$ cat src/rtl/seg7_pkg.sv
// -----------------------------------------------------------------------------
// seg7_pkg
// Shared definitions for the 7-segment scan controller:
//   - state_e      : scan FSM states (IDLE / BLANK / SHOW)
//   - SEG_TABLE    : hex digit 0..F to segment pattern, bit0=a .. bit6=g,
//                    active-high
//   - hex_to_seg() : table lookup helper
// -----------------------------------------------------------------------------
package seg7_pkg;

    typedef enum logic [1:0] {
        IDLE  = 2'd0,
        BLANK = 2'd1,
        SHOW  = 2'd2
    } state_e;

    // Entry 15 is listed first so that SEG_TABLE[n] is the pattern for hex n.
    localparam logic [15:0][6:0] SEG_TABLE = {
        7'h71, 7'h79, 7'h5E, 7'h39,   // F E d C
        7'h7C, 7'h77, 7'h6F, 7'h7F,   // b A 9 8
        7'h07, 7'h7D, 7'h6D, 7'h66,   // 7 6 5 4
        7'h4F, 7'h5B, 7'h06, 7'h3F    // 3 2 1 0
    };

    function automatic logic [6:0] hex_to_seg(input logic [3:0] hex);
        return SEG_TABLE[hex];
    endfunction

endpackage

$ cat src/rtl/seg7_scan_ctrl_hex_decode.sv
// -----------------------------------------------------------------------------
// seg7_hex_decode
// Purely combinational hex nibble to 7-segment decoder.
// Ports:
//   hex : in  4-bit hex value
//   seg : out 7-bit segment pattern, bit0=a .. bit6=g, active-high
// -----------------------------------------------------------------------------
module seg7_hex_decode
    import seg7_pkg::*;
(
    input  logic [3:0] hex,
    output logic [6:0] seg
);

    // Table lookup of the segment pattern
    always_comb begin
        seg = hex_to_seg(hex);
    end

endmodule

$ cat src/rtl/seg7_scan_ctrl.sv
// -----------------------------------------------------------------------------
// seg7_scan_ctrl
// Time-multiplexed scan controller for a NUM_DIGITS-digit 7-segment display.
// One digit is driven at a time over a shared segment bus. Each digit slot is
// SCAN_DIV cycles long: BLANK_CYC dark cycles (anti-ghosting) followed by the
// lit part. New display values arrive via a valid/ready handshake into a
// shadow register and are copied to the display register only at a frame
// boundary (or immediately while idle), so a frame never shows mixed values.
//
// Optional feature (compile-time macro SEG7_LZB_EN):
//   leading-zero blanking. A digit whose nibble and all higher nibbles are
//   zero stays dark in its slot; digit 0 is always shown. Slot timing is
//   unchanged. Without the macro every digit is shown.
//
// Ports:
//   clk        : in  system clock
//   clr        : in  synchronous active-high reset
//   enable     : in  1 = scan running, 0 = display dark / idle
//   load_valid : in  load_data valid
//   load_ready : out controller can accept a new value (registered)
//   load_data  : in  hex nibbles, nibble i = digit i (digit 0 = rightmost)
//   digit_en   : out one-hot active-high digit select (registered)
//   seg_out    : out segments bit0=a .. bit6=g, active-high (registered)
//   frame_done : out one-cycle pulse on the last cycle of a frame (registered)
// -----------------------------------------------------------------------------
module seg7_scan_ctrl
    import seg7_pkg::*;
#(
    parameter int NUM_DIGITS = 4,
    parameter int SCAN_DIV   = 50000,
    parameter int BLANK_CYC  = 8
) (
    input  logic                    clk,
    input  logic                    clr,
    input  logic                    enable,
    input  logic                    load_valid,
    output logic                    load_ready,
    input  logic [4*NUM_DIGITS-1:0] load_data,
    output logic [NUM_DIGITS-1:0]   digit_en,
    output logic [6:0]              seg_out,
    output logic                    frame_done
);

    localparam int CNT_W = (SCAN_DIV > 1) ? $clog2(SCAN_DIV) : 1;
    localparam int IDX_W = $clog2(NUM_DIGITS);
    localparam int DATA_W = 4 * NUM_DIGITS;

    localparam logic [CNT_W-1:0] SCAN_LAST  = CNT_W'(SCAN_DIV - 1);
    localparam logic [CNT_W-1:0] BLANK_LAST = CNT_W'((BLANK_CYC > 0) ? (BLANK_CYC - 1) : 0);
    localparam logic [IDX_W-1:0] IDX_LAST   = IDX_W'(NUM_DIGITS - 1);
    localparam logic [NUM_DIGITS-1:0] DIGIT_ONE = {{(NUM_DIGITS-1){1'b0}}, 1'b1};

    // Scan state
    state_e              state_r;
    logic [CNT_W-1:0]    cnt_r;
    logic [IDX_W-1:0]    idx_r;
    state_e              next_state_s;
    logic [CNT_W-1:0]    next_cnt_s;
    logic [IDX_W-1:0]    next_idx_s;

    // Display / handshake state
    logic [DATA_W-1:0]   disp_r;
    logic [DATA_W-1:0]   shadow_r;
    logic                pending_r;
    logic [DATA_W-1:0]   next_disp_s;
    logic [DATA_W-1:0]   next_shadow_s;
    logic                next_pending_s;
    logic                boundary_s;
    logic                accept_s;

    // Output registers and their next values
    logic [NUM_DIGITS-1:0] digit_en_r;
    logic [6:0]            seg_out_r;
    logic                  frame_done_r;
    logic                  load_ready_r;
    logic [NUM_DIGITS-1:0] next_digit_en_s;
    logic [6:0]            next_seg_s;
    logic                  next_frame_done_s;

    logic [3:0]            nibble_s;
    logic [6:0]            dec_seg_s;

`ifdef SEG7_LZB_EN
    logic [NUM_DIGITS-1:0] lead_blank_s;
`endif

    assign digit_en   = digit_en_r;
    assign seg_out    = seg_out_r;
    assign frame_done = frame_done_r;
    assign load_ready = load_ready_r;

    // Last cycle of the last digit slot: the frame boundary
    assign boundary_s = (state_r == SHOW) && (cnt_r == SCAN_LAST) && (idx_r == IDX_LAST);
    assign accept_s   = load_valid & load_ready_r;

    // State register: FSM, slot counter, digit index and display data
    always_ff @(posedge clk) begin
        if (clr) begin
            state_r   <= IDLE;
            cnt_r     <= {CNT_W{1'b0}};
            idx_r     <= {IDX_W{1'b0}};
            disp_r    <= {DATA_W{1'b0}};
            shadow_r  <= {DATA_W{1'b0}};
            pending_r <= 1'b0;
        end else begin
            state_r   <= next_state_s;
            cnt_r     <= next_cnt_s;
            idx_r     <= next_idx_s;
            disp_r    <= next_disp_s;
            shadow_r  <= next_shadow_s;
            pending_r <= next_pending_s;
        end
    end

    // Next-state logic for the scan FSM, slot counter and digit index
    always_comb begin
        next_state_s = state_r;
        next_cnt_s   = cnt_r;
        next_idx_s   = idx_r;
        if (!enable) begin
            // Dropping enable abandons the frame; restart is from digit 0
            next_state_s = IDLE;
            next_cnt_s   = {CNT_W{1'b0}};
            next_idx_s   = {IDX_W{1'b0}};
        end else begin
            case (state_r)
                IDLE: begin
                    next_cnt_s = {CNT_W{1'b0}};
                    next_idx_s = {IDX_W{1'b0}};
                    if (BLANK_CYC == 0) begin
                        next_state_s = SHOW;
                    end else begin
                        next_state_s = BLANK;
                    end
                end
                BLANK: begin
                    next_cnt_s = cnt_r + CNT_W'(1);
                    if (cnt_r == BLANK_LAST) begin
                        next_state_s = SHOW;
                    end else begin
                        next_state_s = BLANK;
                    end
                end
                SHOW: begin
                    if (cnt_r == SCAN_LAST) begin
                        next_cnt_s = {CNT_W{1'b0}};
                        if (idx_r == IDX_LAST) begin
                            next_idx_s = {IDX_W{1'b0}};
                        end else begin
                            next_idx_s = idx_r + IDX_W'(1);
                        end
                        if (BLANK_CYC == 0) begin
                            next_state_s = SHOW;
                        end else begin
                            next_state_s = BLANK;
                        end
                    end else begin
                        next_cnt_s   = cnt_r + CNT_W'(1);
                        next_state_s = SHOW;
                    end
                end
                default: begin
                    next_state_s = IDLE;
                    next_cnt_s   = {CNT_W{1'b0}};
                    next_idx_s   = {IDX_W{1'b0}};
                end
            endcase
        end
    end

    // Handshake and tear-free apply of the shadow value
    always_comb begin
        next_disp_s    = disp_r;
        next_shadow_s  = shadow_r;
        next_pending_s = pending_r;
        // accept_s implies pending_r == 0, so accept and apply never coincide;
        // a value accepted on a boundary waits for the following boundary.
        if (accept_s) begin
            next_shadow_s  = load_data;
            next_pending_s = 1'b1;
        end else if (pending_r && ((state_r == IDLE) || boundary_s)) begin
            next_disp_s    = shadow_r;
            next_pending_s = 1'b0;
        end else begin
            next_pending_s = pending_r;
        end
    end

    // Select the nibble of the digit that will be scanned next cycle
    always_comb begin
        nibble_s = 4'h0;
        for (int i = 0; i < NUM_DIGITS; i++) begin
            if (next_idx_s == IDX_W'(i)) begin
                nibble_s = next_disp_s[i*4 +: 4];
            end else begin
                nibble_s = nibble_s;
            end
        end
    end

    seg7_hex_decode u_hex_decode (
        .hex (nibble_s),
        .seg (dec_seg_s)
    );

`ifdef SEG7_LZB_EN
    // Mark digits whose nibble and every higher nibble are zero (digit 0 exempt)
    always_comb begin
        logic above_zero_v;
        above_zero_v = 1'b1;
        lead_blank_s = {NUM_DIGITS{1'b0}};
        for (int i = NUM_DIGITS - 1; i >= 0; i--) begin
            above_zero_v = above_zero_v & (next_disp_s[i*4 +: 4] == 4'h0);
            if (i != 0) begin
                lead_blank_s[i] = above_zero_v;
            end else begin
                lead_blank_s[i] = 1'b0;
            end
        end
    end
`endif

    // Output decode from next-cycle state so the registered outputs line up with it
    always_comb begin
        next_digit_en_s = {NUM_DIGITS{1'b0}};
        next_seg_s      = 7'h00;
        if (next_state_s == SHOW) begin
`ifdef SEG7_LZB_EN
            if (lead_blank_s[next_idx_s]) begin
                next_digit_en_s = {NUM_DIGITS{1'b0}};
                next_seg_s      = 7'h00;
            end else begin
                next_digit_en_s = DIGIT_ONE << next_idx_s;
                next_seg_s      = dec_seg_s;
            end
`else
            next_digit_en_s = DIGIT_ONE << next_idx_s;
            next_seg_s      = dec_seg_s;
`endif
        end else begin
            next_digit_en_s = {NUM_DIGITS{1'b0}};
            next_seg_s      = 7'h00;
        end
        next_frame_done_s = (next_state_s == SHOW) && (next_cnt_s == SCAN_LAST) &&
                            (next_idx_s == IDX_LAST);
    end

    // Output registers
    always_ff @(posedge clk) begin
        if (clr) begin
            digit_en_r   <= {NUM_DIGITS{1'b0}};
            seg_out_r    <= 7'h00;
            frame_done_r <= 1'b0;
            load_ready_r <= 1'b1;
        end else begin
            digit_en_r   <= next_digit_en_s;
            seg_out_r    <= next_seg_s;
            frame_done_r <= next_frame_done_s;
            load_ready_r <= ~next_pending_s;
        end
    end

endmodule

$ cat config.mk
export PLATFORM = ihp-sg13g2
export DESIGN_NAME = seg7_scan_ctrl
export DESIGN_NICKNAME = d
export VERILOG_FILES = /design/src/rtl/seg7_pkg.sv /design/src/rtl/seg7_scan_ctrl_hex_decode.sv /design/src/rtl/seg7_scan_ctrl.sv
export SDC_FILE = /design/constraint.sdc
export NUM_CORES = 1
export LEC_CHECK = 0
export BUFFER_PORTS_ARGS = -buffer_cell sg13g2_buf_2
export CORE_UTILIZATION = 60
export DETAILED_ROUTE_END_ITERATION = 8
export PLACE_DENSITY = 0.89
export SYNTH_ARGS = -nofsm -noshare
export SYNTH_HDL_FRONTEND = slang
export SYNTH_SLANG_ARGS = --single-unit
$ cat constraint.sdc
create_clock -name clk -period 3.34 [get_ports clk]
set_input_delay 0.334 -clock clk [delete_from_list [all_inputs] [get_ports clk]]
set_output_delay 0.334 -clock clk [all_outputs]
set_load 0.02 [all_outputs]
==> impl_metrics.toml, run 1 <==
[timing]
fin_tns_setup_ns = 0
drv_fanout = 1
finClkSkew_ns = 0.00308
layout_min_cycle_time_ns = 2.39
maxSlewViolCount = 0
setup_slack_ns = 0.949
fmax_mhz = 418
relSlewSlack_pct = 82.8
rsz0062_at_grt = "no"
tightest_slew_ns = 0.431
hold_violations = 0
setup_viol = 0
fin_crit_sh_pct = 71.6

[clock_network]
root_buffer = "buf_4"
post_cts.repair.setup_buffers = 0
cts.htree.levels = 4
tritoncts = "built"
cts.hold.buffers_added = 0
path_clk_slew_ns = 0.03
clk_latency_ns = 0.34
cts_resized = 0
clock_path_buffers = 2
cts-buffers-inserted = 17
clkSinkCount = 66

[synthesis]
synth_ff_type = "dfrbpq_1"
syn_area_um2 = 6180
synthTopCellsByCount = "66 x dfrbpq_1, 46 x nand2_1, 35 x nor2_1"
synth_comb_area_leader = "simple AND/OR/NAND/NOR gates"
synth_cell_type_count = 34
synth_largest_area_cell = "dfrbpq_1"
yosysTopAreaCellShare_pct = 52.3
synth_seq_cells = 66
synth_xor_area_share_pct = 3.76
yosys-top-cells-area = "dfrbpq_1 52%, nand2_1 5.4%, a21oi_1 4.4%"
synthSimpleGateAreaFrac_pct = 25.6
syn_inst = 370
ys_seq_area_share_pct = 52.3
synth.most_common_cell = "dfrbpq_1"
syn_area_per_cell_um2 = 16.7
yosys_warnings = 1
synth-compound-area-share_pct = 9.95
synth_mux_area_share_pct = 4.11

[die]
start_util_pct = 62.4
chipWidth_um = 137
ios = 33
core_area_um2 = 9910
die_area_um2 = 18600
rows = 26
die_y_um = 137
tap_cells = 0

[global_routing]
grt_pass1_wl_um = 17000
grt.overflow.total = 0
track_usage_pct = 8.30
first_global_vias = 2842
antenna_found_initial = 0
grt_max_degree = 17

[worst_hold_path]
worstHoldPathCells = 3
hp-class = "in -> reg"
hold_end = "shadow_r[8]$_SDFFE_PP0P_"
holdCritStartpoint = "load_data[8]"

[place]
gp_congestion = 0.474
io_buffers = 32
post_dp_cell_area_um2 = 6930
place_ws_ns = 1.01
hpwl_um = 7970

[drt]
viasPerCell = 5.62
vias = 2802
drt-total-wl_um = 10200
drt_pass1_iterations = 4
drc = 0
post_drt_wl_per_cell_um = 20.5
final_antenna_net_count = 0
drt_iter0_markers = 205

[finish]
nNetsFinal = 507
antenna_cells = 0
drive_gt1_share_pct = 11.0
area_delta_synth_final_pct = 19.6
final_area_um2 = 7390

[outcome]
status = "finished, violations left"
violations = "fanout limit"

[setup_path]
cp-end-kind = "flop"
reg2reg_to = "seg_out[1]$_SDFF_PP0_"
rr_worst_depth = 12
r2r_slack_ns = 0.95
worstPathMaxFanout = 7
worstSetupPathType = "reg -> reg"
cp.required_ns = 3.53
critPathLaunchType = "flop"
r2r_start = "cnt_r[0]$_SDFF_PP0_"
worstPathArrival_ns = 2.58

[power]
ir_drop_mv = 2.70
leakage_nw = 195
power_density_nw_per_um2 = 239

[flow_run]
cap_violations = 0
placed cells by master (no fill, tap or decap), types with 7 or more instances in the layout:
cell type,instances
a21oi_1,30
buf_1,22
xnor2_1,11
nor2_1,35
mux2_1,14
nor2b_1,18
o21ai_1,20
nor3_1,10
nand2_1,46
dfrbpq_1,66
and2_1,8
buf_2,32
inv_1,29
buf_8,16
tiehi,66
nand3_1,14
or3_1,7
metrics by stage:
| stage | cells | power [mW] | hold WS, ns | utilization [%] |
|---|---|---|---|---|
| 3_5_place_dp | 468 | 1.17 | 0.293 | 69.9 |
| 5_1_grt | 499 | 1.83 | 0.144 | 74.6 |
| 3_3_place_gp | 468 | 1.17 | 0.287 | 69.9 |
| 4_1_cts | 499 | 1.78 | 0.154 | 74.6 |
| 6_report | 499 | 1.77 | 0.169 | 74.6 |
| 2_1_floorplan | 435 | 1.15 | 0.277 | - |
critical path: stages, from the launching register on:
cell	delay (ns)
dfrbpq_1	0.25
and4_2	0.26
and3_2	0.19
mux2_1	0.19
nor2_2	0.12
buf_1	0.15
buf_1	0.17
o21ai_1	0.11
a221oi_1	0.26
buf_1	0.19
nor3_1	0.10
or2_1	0.12
a221oi_1	0.14
worst max-delay path by stage:
stage / startpoint / to / slack [ns] / cells after the start
after floorplan: cnt_r[0]$_SDFF_PP0_ / seg_out[0]$_SDFF_PP0_ / 1.42 / 12
after global placement: cnt_r[0]$_SDFF_PP0_ / seg_out[1]$_SDFF_PP0_ / 1.16 / 12
after detailed placement: cnt_r[0]$_SDFF_PP0_ / seg_out[1]$_SDFF_PP0_ / 1.01 / 12
after CTS: cnt_r[0]$_SDFF_PP0_ / seg_out[1]$_SDFF_PP0_ / 0.99 / 12
after global routing: cnt_r[0]$_SDFF_PP0_ / seg_out[1]$_SDFF_PP0_ / 0.75 / 12
final: cnt_r[0]$_SDFF_PP0_ / seg_out[1]$_SDFF_PP0_ / 0.95 / 12
cells by family after synthesis:
logic type                count (synthesis)
AOI/OAI and AO/OA                        62
xor gates and xnor gates                 16
buffers and inverters                    36
DFF                                      66
muxes                                    14
other                                     1
and+or+nand+nor                         175
power breakdown:
| part | switching (mW) | internal (mW) | total [mW] |
|---|---|---|---|
| Clock | 0.230 | 0.373 | 0.603 |
| Sequential | 0.00685 | 1.09 | 1.09 |
| Combinational | 0.0432 | 0.0282 | 0.0714 |
| Total | 0.280 | 1.49 | 1.77 |
sequential cells by signal, indices dropped and copies added, names as in the netlist:
register    count
cnt_r          16
disp_r         16
shadow_r       16
seg_out         7
digit_en        4
idx_r           2
state_r         2
frame_done      1
load_ready      1
pending_r       1
layout make-up:
cell class              instances  area, um^2
tie cells                      66         479
repair buffers                 54         450
multi-input cells             267        2680
clock buffers                  17         392
inverters                      15        81.6
clock inverters                14        76.2
flip-flops and latches         66        3230
fillers                       444        2510
metal layers:
| layer | wire length [um] | track usage [%] | vias up | share of wire, % |
|---|---|---|---|---|
| Metal2 | 5590 | 22.3 | 1213 | 55 |
| Metal3 | 4240 | 12.1 | 90 | 41 |
| Metal1 | - | - | 1499 | - |
| Metal4 | 401 | 0.0253 | 0 | 3.9 |
| Metal5 | 0 | 0 | - | 0 |
No activity file was read; power rests on OpenSTA's default activity.
==> run 2: changes to the inputs <==
--- a/config.mk
+++ b/config.mk
@@ -5,10 +5,11 @@
 export SDC_FILE = /design/constraint.sdc
 export NUM_CORES = 1
 export LEC_CHECK = 0
+export ABC_AREA = 1
 export BUFFER_PORTS_ARGS = -buffer_cell sg13g2_buf_2
-export CORE_UTILIZATION = 60
+export CORE_UTILIZATION = 59
 export DETAILED_ROUTE_END_ITERATION = 8
-export PLACE_DENSITY = 0.89
+export PLACE_DENSITY = 0.88
 export SYNTH_ARGS = -nofsm -noshare
 export SYNTH_HDL_FRONTEND = slang
 export SYNTH_SLANG_ARGS = --single-unit
==> constraint.sdc (replaced) <==
create_clock -name clk -period 2.3 [get_ports clk]
set_input_delay 0.23 -clock clk [delete_from_list [all_inputs] [get_ports clk]]
set_output_delay 0.23 -clock clk [all_outputs]
set_load 0.02 [all_outputs]
==> run 2 against run 1 <==
Against the previous run: the run still ends with fanout limit unresolved; maximum frequency is 15% higher; critical path depth up 5; wire length grew 1.2%; cell area fell by 0.34%; flip-flop and latch count did not move; first-iteration DRC count is 4.4% lower; clock power increased by 46%; non-clock buffer count is 4 lower; sequential share of layout area rose by 0.15 points; largest cell class unchanged.
==> impl_metrics.toml, run 2 <==
[clock_network]
cts.htree.levels = 4
cts-buffers-inserted = 17
clk_latency_ns = 0.34
post_cts.repair.setup_buffers = 0
root_buffer = "buf_4"
clkSinkCount = 66
tritoncts = "built"
clock_path_buffers = 2
path_clk_slew_ns = 0.03

[drt]
post_drt_wl_per_cell_um = 18.7
wl_metal3_um = 4500
wirelength_metal2_um = 5440
drc = 0
drt_pass1_iterations = 4
drt-total-wl_um = 10400
drt_iter0_markers = 196
viasPerCell = 5.32
top_layer = "Metal4"
final_antenna_net_count = 0
vias = 2950
wl_metal4_um = 413

[finish]
antenna_cells = 0
final_area_um2 = 7370
final_cell_mix = "79 x nand2_1, 66 x dfrbpq_1, 66 x tiehi"
instances_no_fill = 554
drive_gt1_share_pct = 13.2
regArea_um2 = 3230
layout_commonest_cell = "nand2_1"
multi_input_area_um2 = 2480
nNetsFinal = 562
fill_cells = 469
area_delta_synth_final_pct = 21.1
reg_top3 = "cnt_r (16), disp_r (16), shadow_r (16)"
utilization_pct = 74.0

[synthesis]
ys_seq_area_share_pct = 53.1
synth_ff_type = "dfrbpq_1"
syn_area_per_cell_um2 = 14.6
synth_mux_area_share_pct = 0
synth_seq_cells = 66
syn_area_um2 = 6080
synth.most_common_cell = "nand2_1"
synth_comb_area_leader = "simple AND/OR/NAND/NOR gates"
syn_inst = 418
synthSimpleGateAreaFrac_pct = 29.1
synth_xor_area_share_pct = 0.954
synth-compound-area-share_pct = 10.6
yosysTopAreaCellShare_pct = 53.1
yosys_warnings = 1
synthTopCellsByCount = "80 x nand2_1, 66 x dfrbpq_1, 57 x nor2_1"
yosys-top-cells-area = "dfrbpq_1 53%, nand2_1 9.5%, nor2_1 6.8%"
synth_largest_area_cell = "dfrbpq_1"
synth_cell_type_count = 23

[outcome]
violations = "fanout limit"
status = "finished, violations left"

[global_routing]
grt.overflow.total = 0
grt_pass1_wl_um = 17100
track_usage_pct = 8.32
antenna_found_initial = 0
grt_max_degree = 17
first_global_vias = 2999

[flow_run]
cap_violations = 0

[worst_hold_path]
holdCritStartpoint = "clr"
hp-class = "in -> reg"
worstHoldPathCells = 2
hold_end = "disp_r[15]$_SDFF_PP0_"

[setup_path]
reg2reg_to = "seg_out[5]$_SDFF_PP0_"
rr_worst_depth = 17
cp.required_ns = 2.52
critPathLaunchType = "flop"
worstPathArrival_ns = 2.30
r2r_slack_ns = 0.22
cp-end-kind = "flop"
r2r_start = "cnt_r[0]$_SDFF_PP0_"
worstSetupPathType = "reg -> reg"
worstPathMaxFanout = 8

[power]
leakage_nw = 198
ir_drop_mv = 6.76
power_density_nw_per_um2 = 355

[timing]
layout_min_cycle_time_ns = 2.08
hold_violations = 0
drv_fanout = 1
fin_crit_sh_pct = 90.4
fmax_mhz = 481
relSlewSlack_pct = 88.3
rsz0062_at_grt = "no"
maxSlewViolCount = 0
setup_viol = 0
finClkSkew_ns = 0.00385
fin_tns_setup_ns = 0
tightest_slew_ns = 0.293

[place]
hpwl_um = 8030
gp_congestion = 0.502
io_buffers = 32
place_inst = 523
post_dp_cell_area_um2 = 6890

[die]
die_area_um2 = 18600
die_y_um = 137
tap_cells = 0
start_util_pct = 61.1
ios = 33
rows = 26
core_area_um2 = 9950
chipWidth_um = 137
run 2: cell types whose count changed after synthesis, moves of 10 or more:
cell     delta
nand3_1    +10
inv_1      +35
nand2_1    +34
mux2_1     -14
o21ai_1    +11
nand2_2    +11
nor2_1     +22
run 2: area by class of cell:
type,count,area share (%)
Timing Repair Buffer,50,5.76
Clock inverter,14,1.03
Clock buffer,17,5.32
Inverter,51,3.84
Tie cell,66,6.50
Sequential cell,66,43.9
Multi-Input combinational cell,290,33.7
run 2: layer usage:
layer,vias up,track usage [%]
Metal5,-,0
Metal4,0,0
Metal3,87,12.4
Metal2,1284,22.0
Metal1,1579,-
run 2: stage by stage:
stage | hold WS (ns) | total power, mW | setup slack (ns)
2_1_floorplan | 0.266 | 1.71 | 0.642
3_3_place_gp | 0.280 | 1.74 | 0.312
3_5_place_dp | 0.283 | 1.75 | 0.272
4_1_cts | 0.0835 | 2.63 | 0.233
5_1_grt | 0.0688 | 2.70 | 0.00182
6_report | 0.0866 | 2.61 | 0.220
run 2: worst max path at each step:
stage / start / cells past startpoint / end
global route: cnt_r[0]$_SDFF_PP0_ / 17 / seg_out[0]$_SDFF_PP0_
finish: cnt_r[0]$_SDFF_PP0_ / 17 / seg_out[5]$_SDFF_PP0_
detailed placement: cnt_r[0]$_SDFF_PP0_ / 17 / seg_out[0]$_SDFF_PP0_
CTS: cnt_r[0]$_SDFF_PP0_ / 18 / seg_out[6]$_SDFF_PP0_
global placement: cnt_r[0]$_SDFF_PP0_ / 17 / seg_out[1]$_SDFF_PP0_
floorplan: cnt_r[0]$_SDFF_PP0_ / 16 / seg_out[1]$_SDFF_PP0_
run 2: worst max-delay path, stage by stage (launching register included):
cell and delay (ns):
dfrbpq_1 0.24, nand2_2 0.09, nor2_2 0.12, nor2b_1 0.13
nand3_1 0.13, nand2_2 0.12, nand2_2 0.06, buf_2 0.12
buf_1 0.15, o21ai_1 0.16, inv_1 0.09, nor2_1 0.08
nor2_1 0.05, nand2_1 0.08, nand2_2 0.10, nand2_1 0.07
nand3_1 0.07, and2_1 0.09
run 2: timing repair:
action,in CTS,in global routing
hold buffers,0,0
gates resized for setup,0,3
setup endpoints to repair,0,2
run 2: cell families (layout without fill, tap and decap cells):
family,after synthesis,in the layout
buf+inv,61,132
compound gates,70,70
simple gates,216,216
other cells,1,66
flops,66,66
xor+xnor,4,4
run 2: report_power, final:
group          internal, mW  total [mW]  switching, mW
clock network         0.542       0.881          0.339
registers              1.59        1.60        0.00855
logic                0.0418       0.131         0.0889
==> run 3: changes to the inputs <==
--- a/config.mk
+++ b/config.mk
@@ -9,7 +9,9 @@
 export BUFFER_PORTS_ARGS = -buffer_cell sg13g2_buf_2
 export CORE_UTILIZATION = 59
 export DETAILED_ROUTE_END_ITERATION = 8
+export MAX_ROUTING_LAYER = Metal4
 export PLACE_DENSITY = 0.88
 export SYNTH_ARGS = -nofsm -noshare
 export SYNTH_HDL_FRONTEND = slang
 export SYNTH_SLANG_ARGS = --single-unit
+export TNS_END_PERCENT = 100
==> run 3 against run 2 <==
Against the previous run: the run still ends with fanout limit unresolved; combinational power hardly changed; non-clock buffer count is the same; wire length down 0.14%; total power shrank 0.16%; via count up 0.10%; clock power decreased by 0.5%; largest cell class unchanged.
==> impl_metrics.toml, run 3 (synthesized netlist as in run 2, its figures left out) <==
[timing]
finClkSkew_ns = 0.00329
fin_crit_sh_pct = 90.8
tightest_slew_ns = 0.279
relSlewSlack_pct = 88.9
holdWs_ns = 0.0906
maxSlewViolCount = 0
layout_min_cycle_time_ns = 2.09
fmax_mhz = 479
drv_fanout = 1
hold_violations = 0
setup_viol = 0
rsz0062_at_grt = "yes"

[setup_path]
reg2reg_to = "seg_out[6]$_SDFF_PP0_"
cp-end-kind = "flop"
r2r_start = "cnt_r[0]$_SDFF_PP0_"
cp_cell_sequence = "nand2_2 > nor2_2 > nor2b_1 > nand3_1 > nand2_2 > nand2_2 > buf_2 > buf_1 > nand2_1 > o21ai_1 > nand2_1 > nand2_2 > nor2_2 > buf_1 > nand2_1 > nand2_1 > a21oi_1 > nor3_1"
cpPeakStageDelay_ns = 0.24
critPathLaunchType = "flop"
worstPathMaxFanout = 7
worstPathArrival_ns = 2.28
cp.required_ns = 2.49
worstSetupPathType = "reg -> reg"
crit_family = "simple AND/OR/NAND/NOR gates"
r2r_slack_ns = 0.21
rr_worst_depth = 18
cp_num_buf_inv = 3
crit_slowest_cell = "dfrbpq_1"

[drt]
post_drt_wl_per_cell_um = 18.7
drt_iter0_markers = 221
drt-total-wl_um = 10300
drt_pass1_iterations = 4
vias = 2953
final_antenna_net_count = 0
drc = 0
viasPerCell = 5.33

[finish]
final_cell_mix = "80 x nand2_1, 66 x dfrbpq_1, 66 x tiehi"
antenna_cells = 0
reg_top3 = "cnt_r (16), disp_r (16), shadow_r (16)"
area_delta_synth_final_pct = 21.0
nNetsFinal = 562
layout_commonest_cell = "nand2_1"
utilization_pct = 74.0
drive_gt1_share_pct = 12.8

[power]
power_density_nw_per_um2 = 355
ir_drop_mv = 6.75
seqPwrFrac_pct = 61.4
power_switching_uw = 432
power_frac_clock_pct = 33.6
leakage_nw = 198
totalPowerFinal_mw = 2.61
power_frac_comb_pct = 5.0
swShare_pct = 16.6
intPower_mw = 2.18

[place]
hpwl_um = 8030
io_buffers = 32
gp_congestion = 0.622

[clock_network]
clkSinkCount = 66
post_cts.repair.setup_buffers = 0
clock_path_buffers = 2
cts.hold.buffers_added = 0
cts.htree.levels = 4
cts_resized = 0
clk_latency_ns = 0.33
path_clk_slew_ns = 0.03
cts-buffers-inserted = 17
root_buffer = "buf_4"
tritoncts = "built"

[die]
ios = 33
tap_cells = 0
rows = 26
core_area_um2 = 9950
die_area_um2 = 18600
die_y_um = 137
chipWidth_um = 137
start_util_pct = 61.1

[worst_hold_path]
worstHoldPathCells = 2
hp-class = "in -> reg"
holdCritStartpoint = "clr"
hold_end = "disp_r[15]$_SDFF_PP0_"

[global_routing]
grt.overflow.total = 0
grt_max_degree = 17
grt_pass1_wl_um = 17200
first_global_vias = 3027
track_usage_pct = 11.5
antenna_found_initial = 0

[flow_run]
cap_violations = 0

[outcome]
status = "finished, violations left"
violations = "fanout limit"
[run 3: cell count changes in the layout (fill, tap and decap cells not counted)]
cell     delta
buf_1       +1
buf_2       -1
nand2_1     +1
nand2_2     -1
[run 3: worst max path at each step]
stage                                   start               endpoint  slack (ns)  cells past startpoint
after global routing      cnt_r[0]$_SDFF_PP0_  frame_done$_SDFF_PP0_      -0.005                     16
after CTS                 cnt_r[0]$_SDFF_PP0_  seg_out[6]$_SDFF_PP0_        0.23                     18
after detailed placement  cnt_r[0]$_SDFF_PP0_  seg_out[0]$_SDFF_PP0_        0.27                     17
after global placement    cnt_r[0]$_SDFF_PP0_  seg_out[1]$_SDFF_PP0_        0.31                     17
final                     cnt_r[0]$_SDFF_PP0_  seg_out[6]$_SDFF_PP0_        0.21                     18
after floorplan           cnt_r[0]$_SDFF_PP0_  seg_out[1]$_SDFF_PP0_        0.64                     16
[run 3: stage by stage]
stage          worst slack [ns]  setup TNS (ns)  instance area, um^2  cells
3_5_place_dp              0.272               0                 6890    523
3_3_place_gp              0.312               0                 6890    523
2_1_floorplan             0.642               0                 6560    483
4_1_cts                   0.233               0                 7360    554
6_report                  0.212               0                 7360    554
5_1_grt                -0.00492        -0.00492                 7360    554
[run 3: layer usage]
layer	wire length [um]	track usage [%]	vias to the layer above
Metal3	4480	12.7	108
Metal4	658	0.127	0
Metal2	5200	21.4	1268
Metal5	0	-	-
Metal1	-	-	1577
[run 3: area by class of cell]
type / count / area (um^2)
Clock inverter: 14 / 76.2
Inverter: 51 / 283
Clock buffer: 17 / 392
Timing Repair Buffer: 50 / 423
Multi-Input combinational cell: 290 / 2480
Sequential cell: 66 / 3230
Tie cell: 66 / 479
Fill cell: 469 / 2590
[run 3: power groups by stage]
stage	clock network [mW]	registers (mW)	logic [mW]
4_1_cts	0.895	1.60	0.128
3_5_place_dp	0	1.62	0.127
6_report	0.877	1.60	0.131
2_1_floorplan	0	1.62	0.0888
3_3_place_gp	0	1.62	0.122
5_1_grt	0.952	1.60	0.149
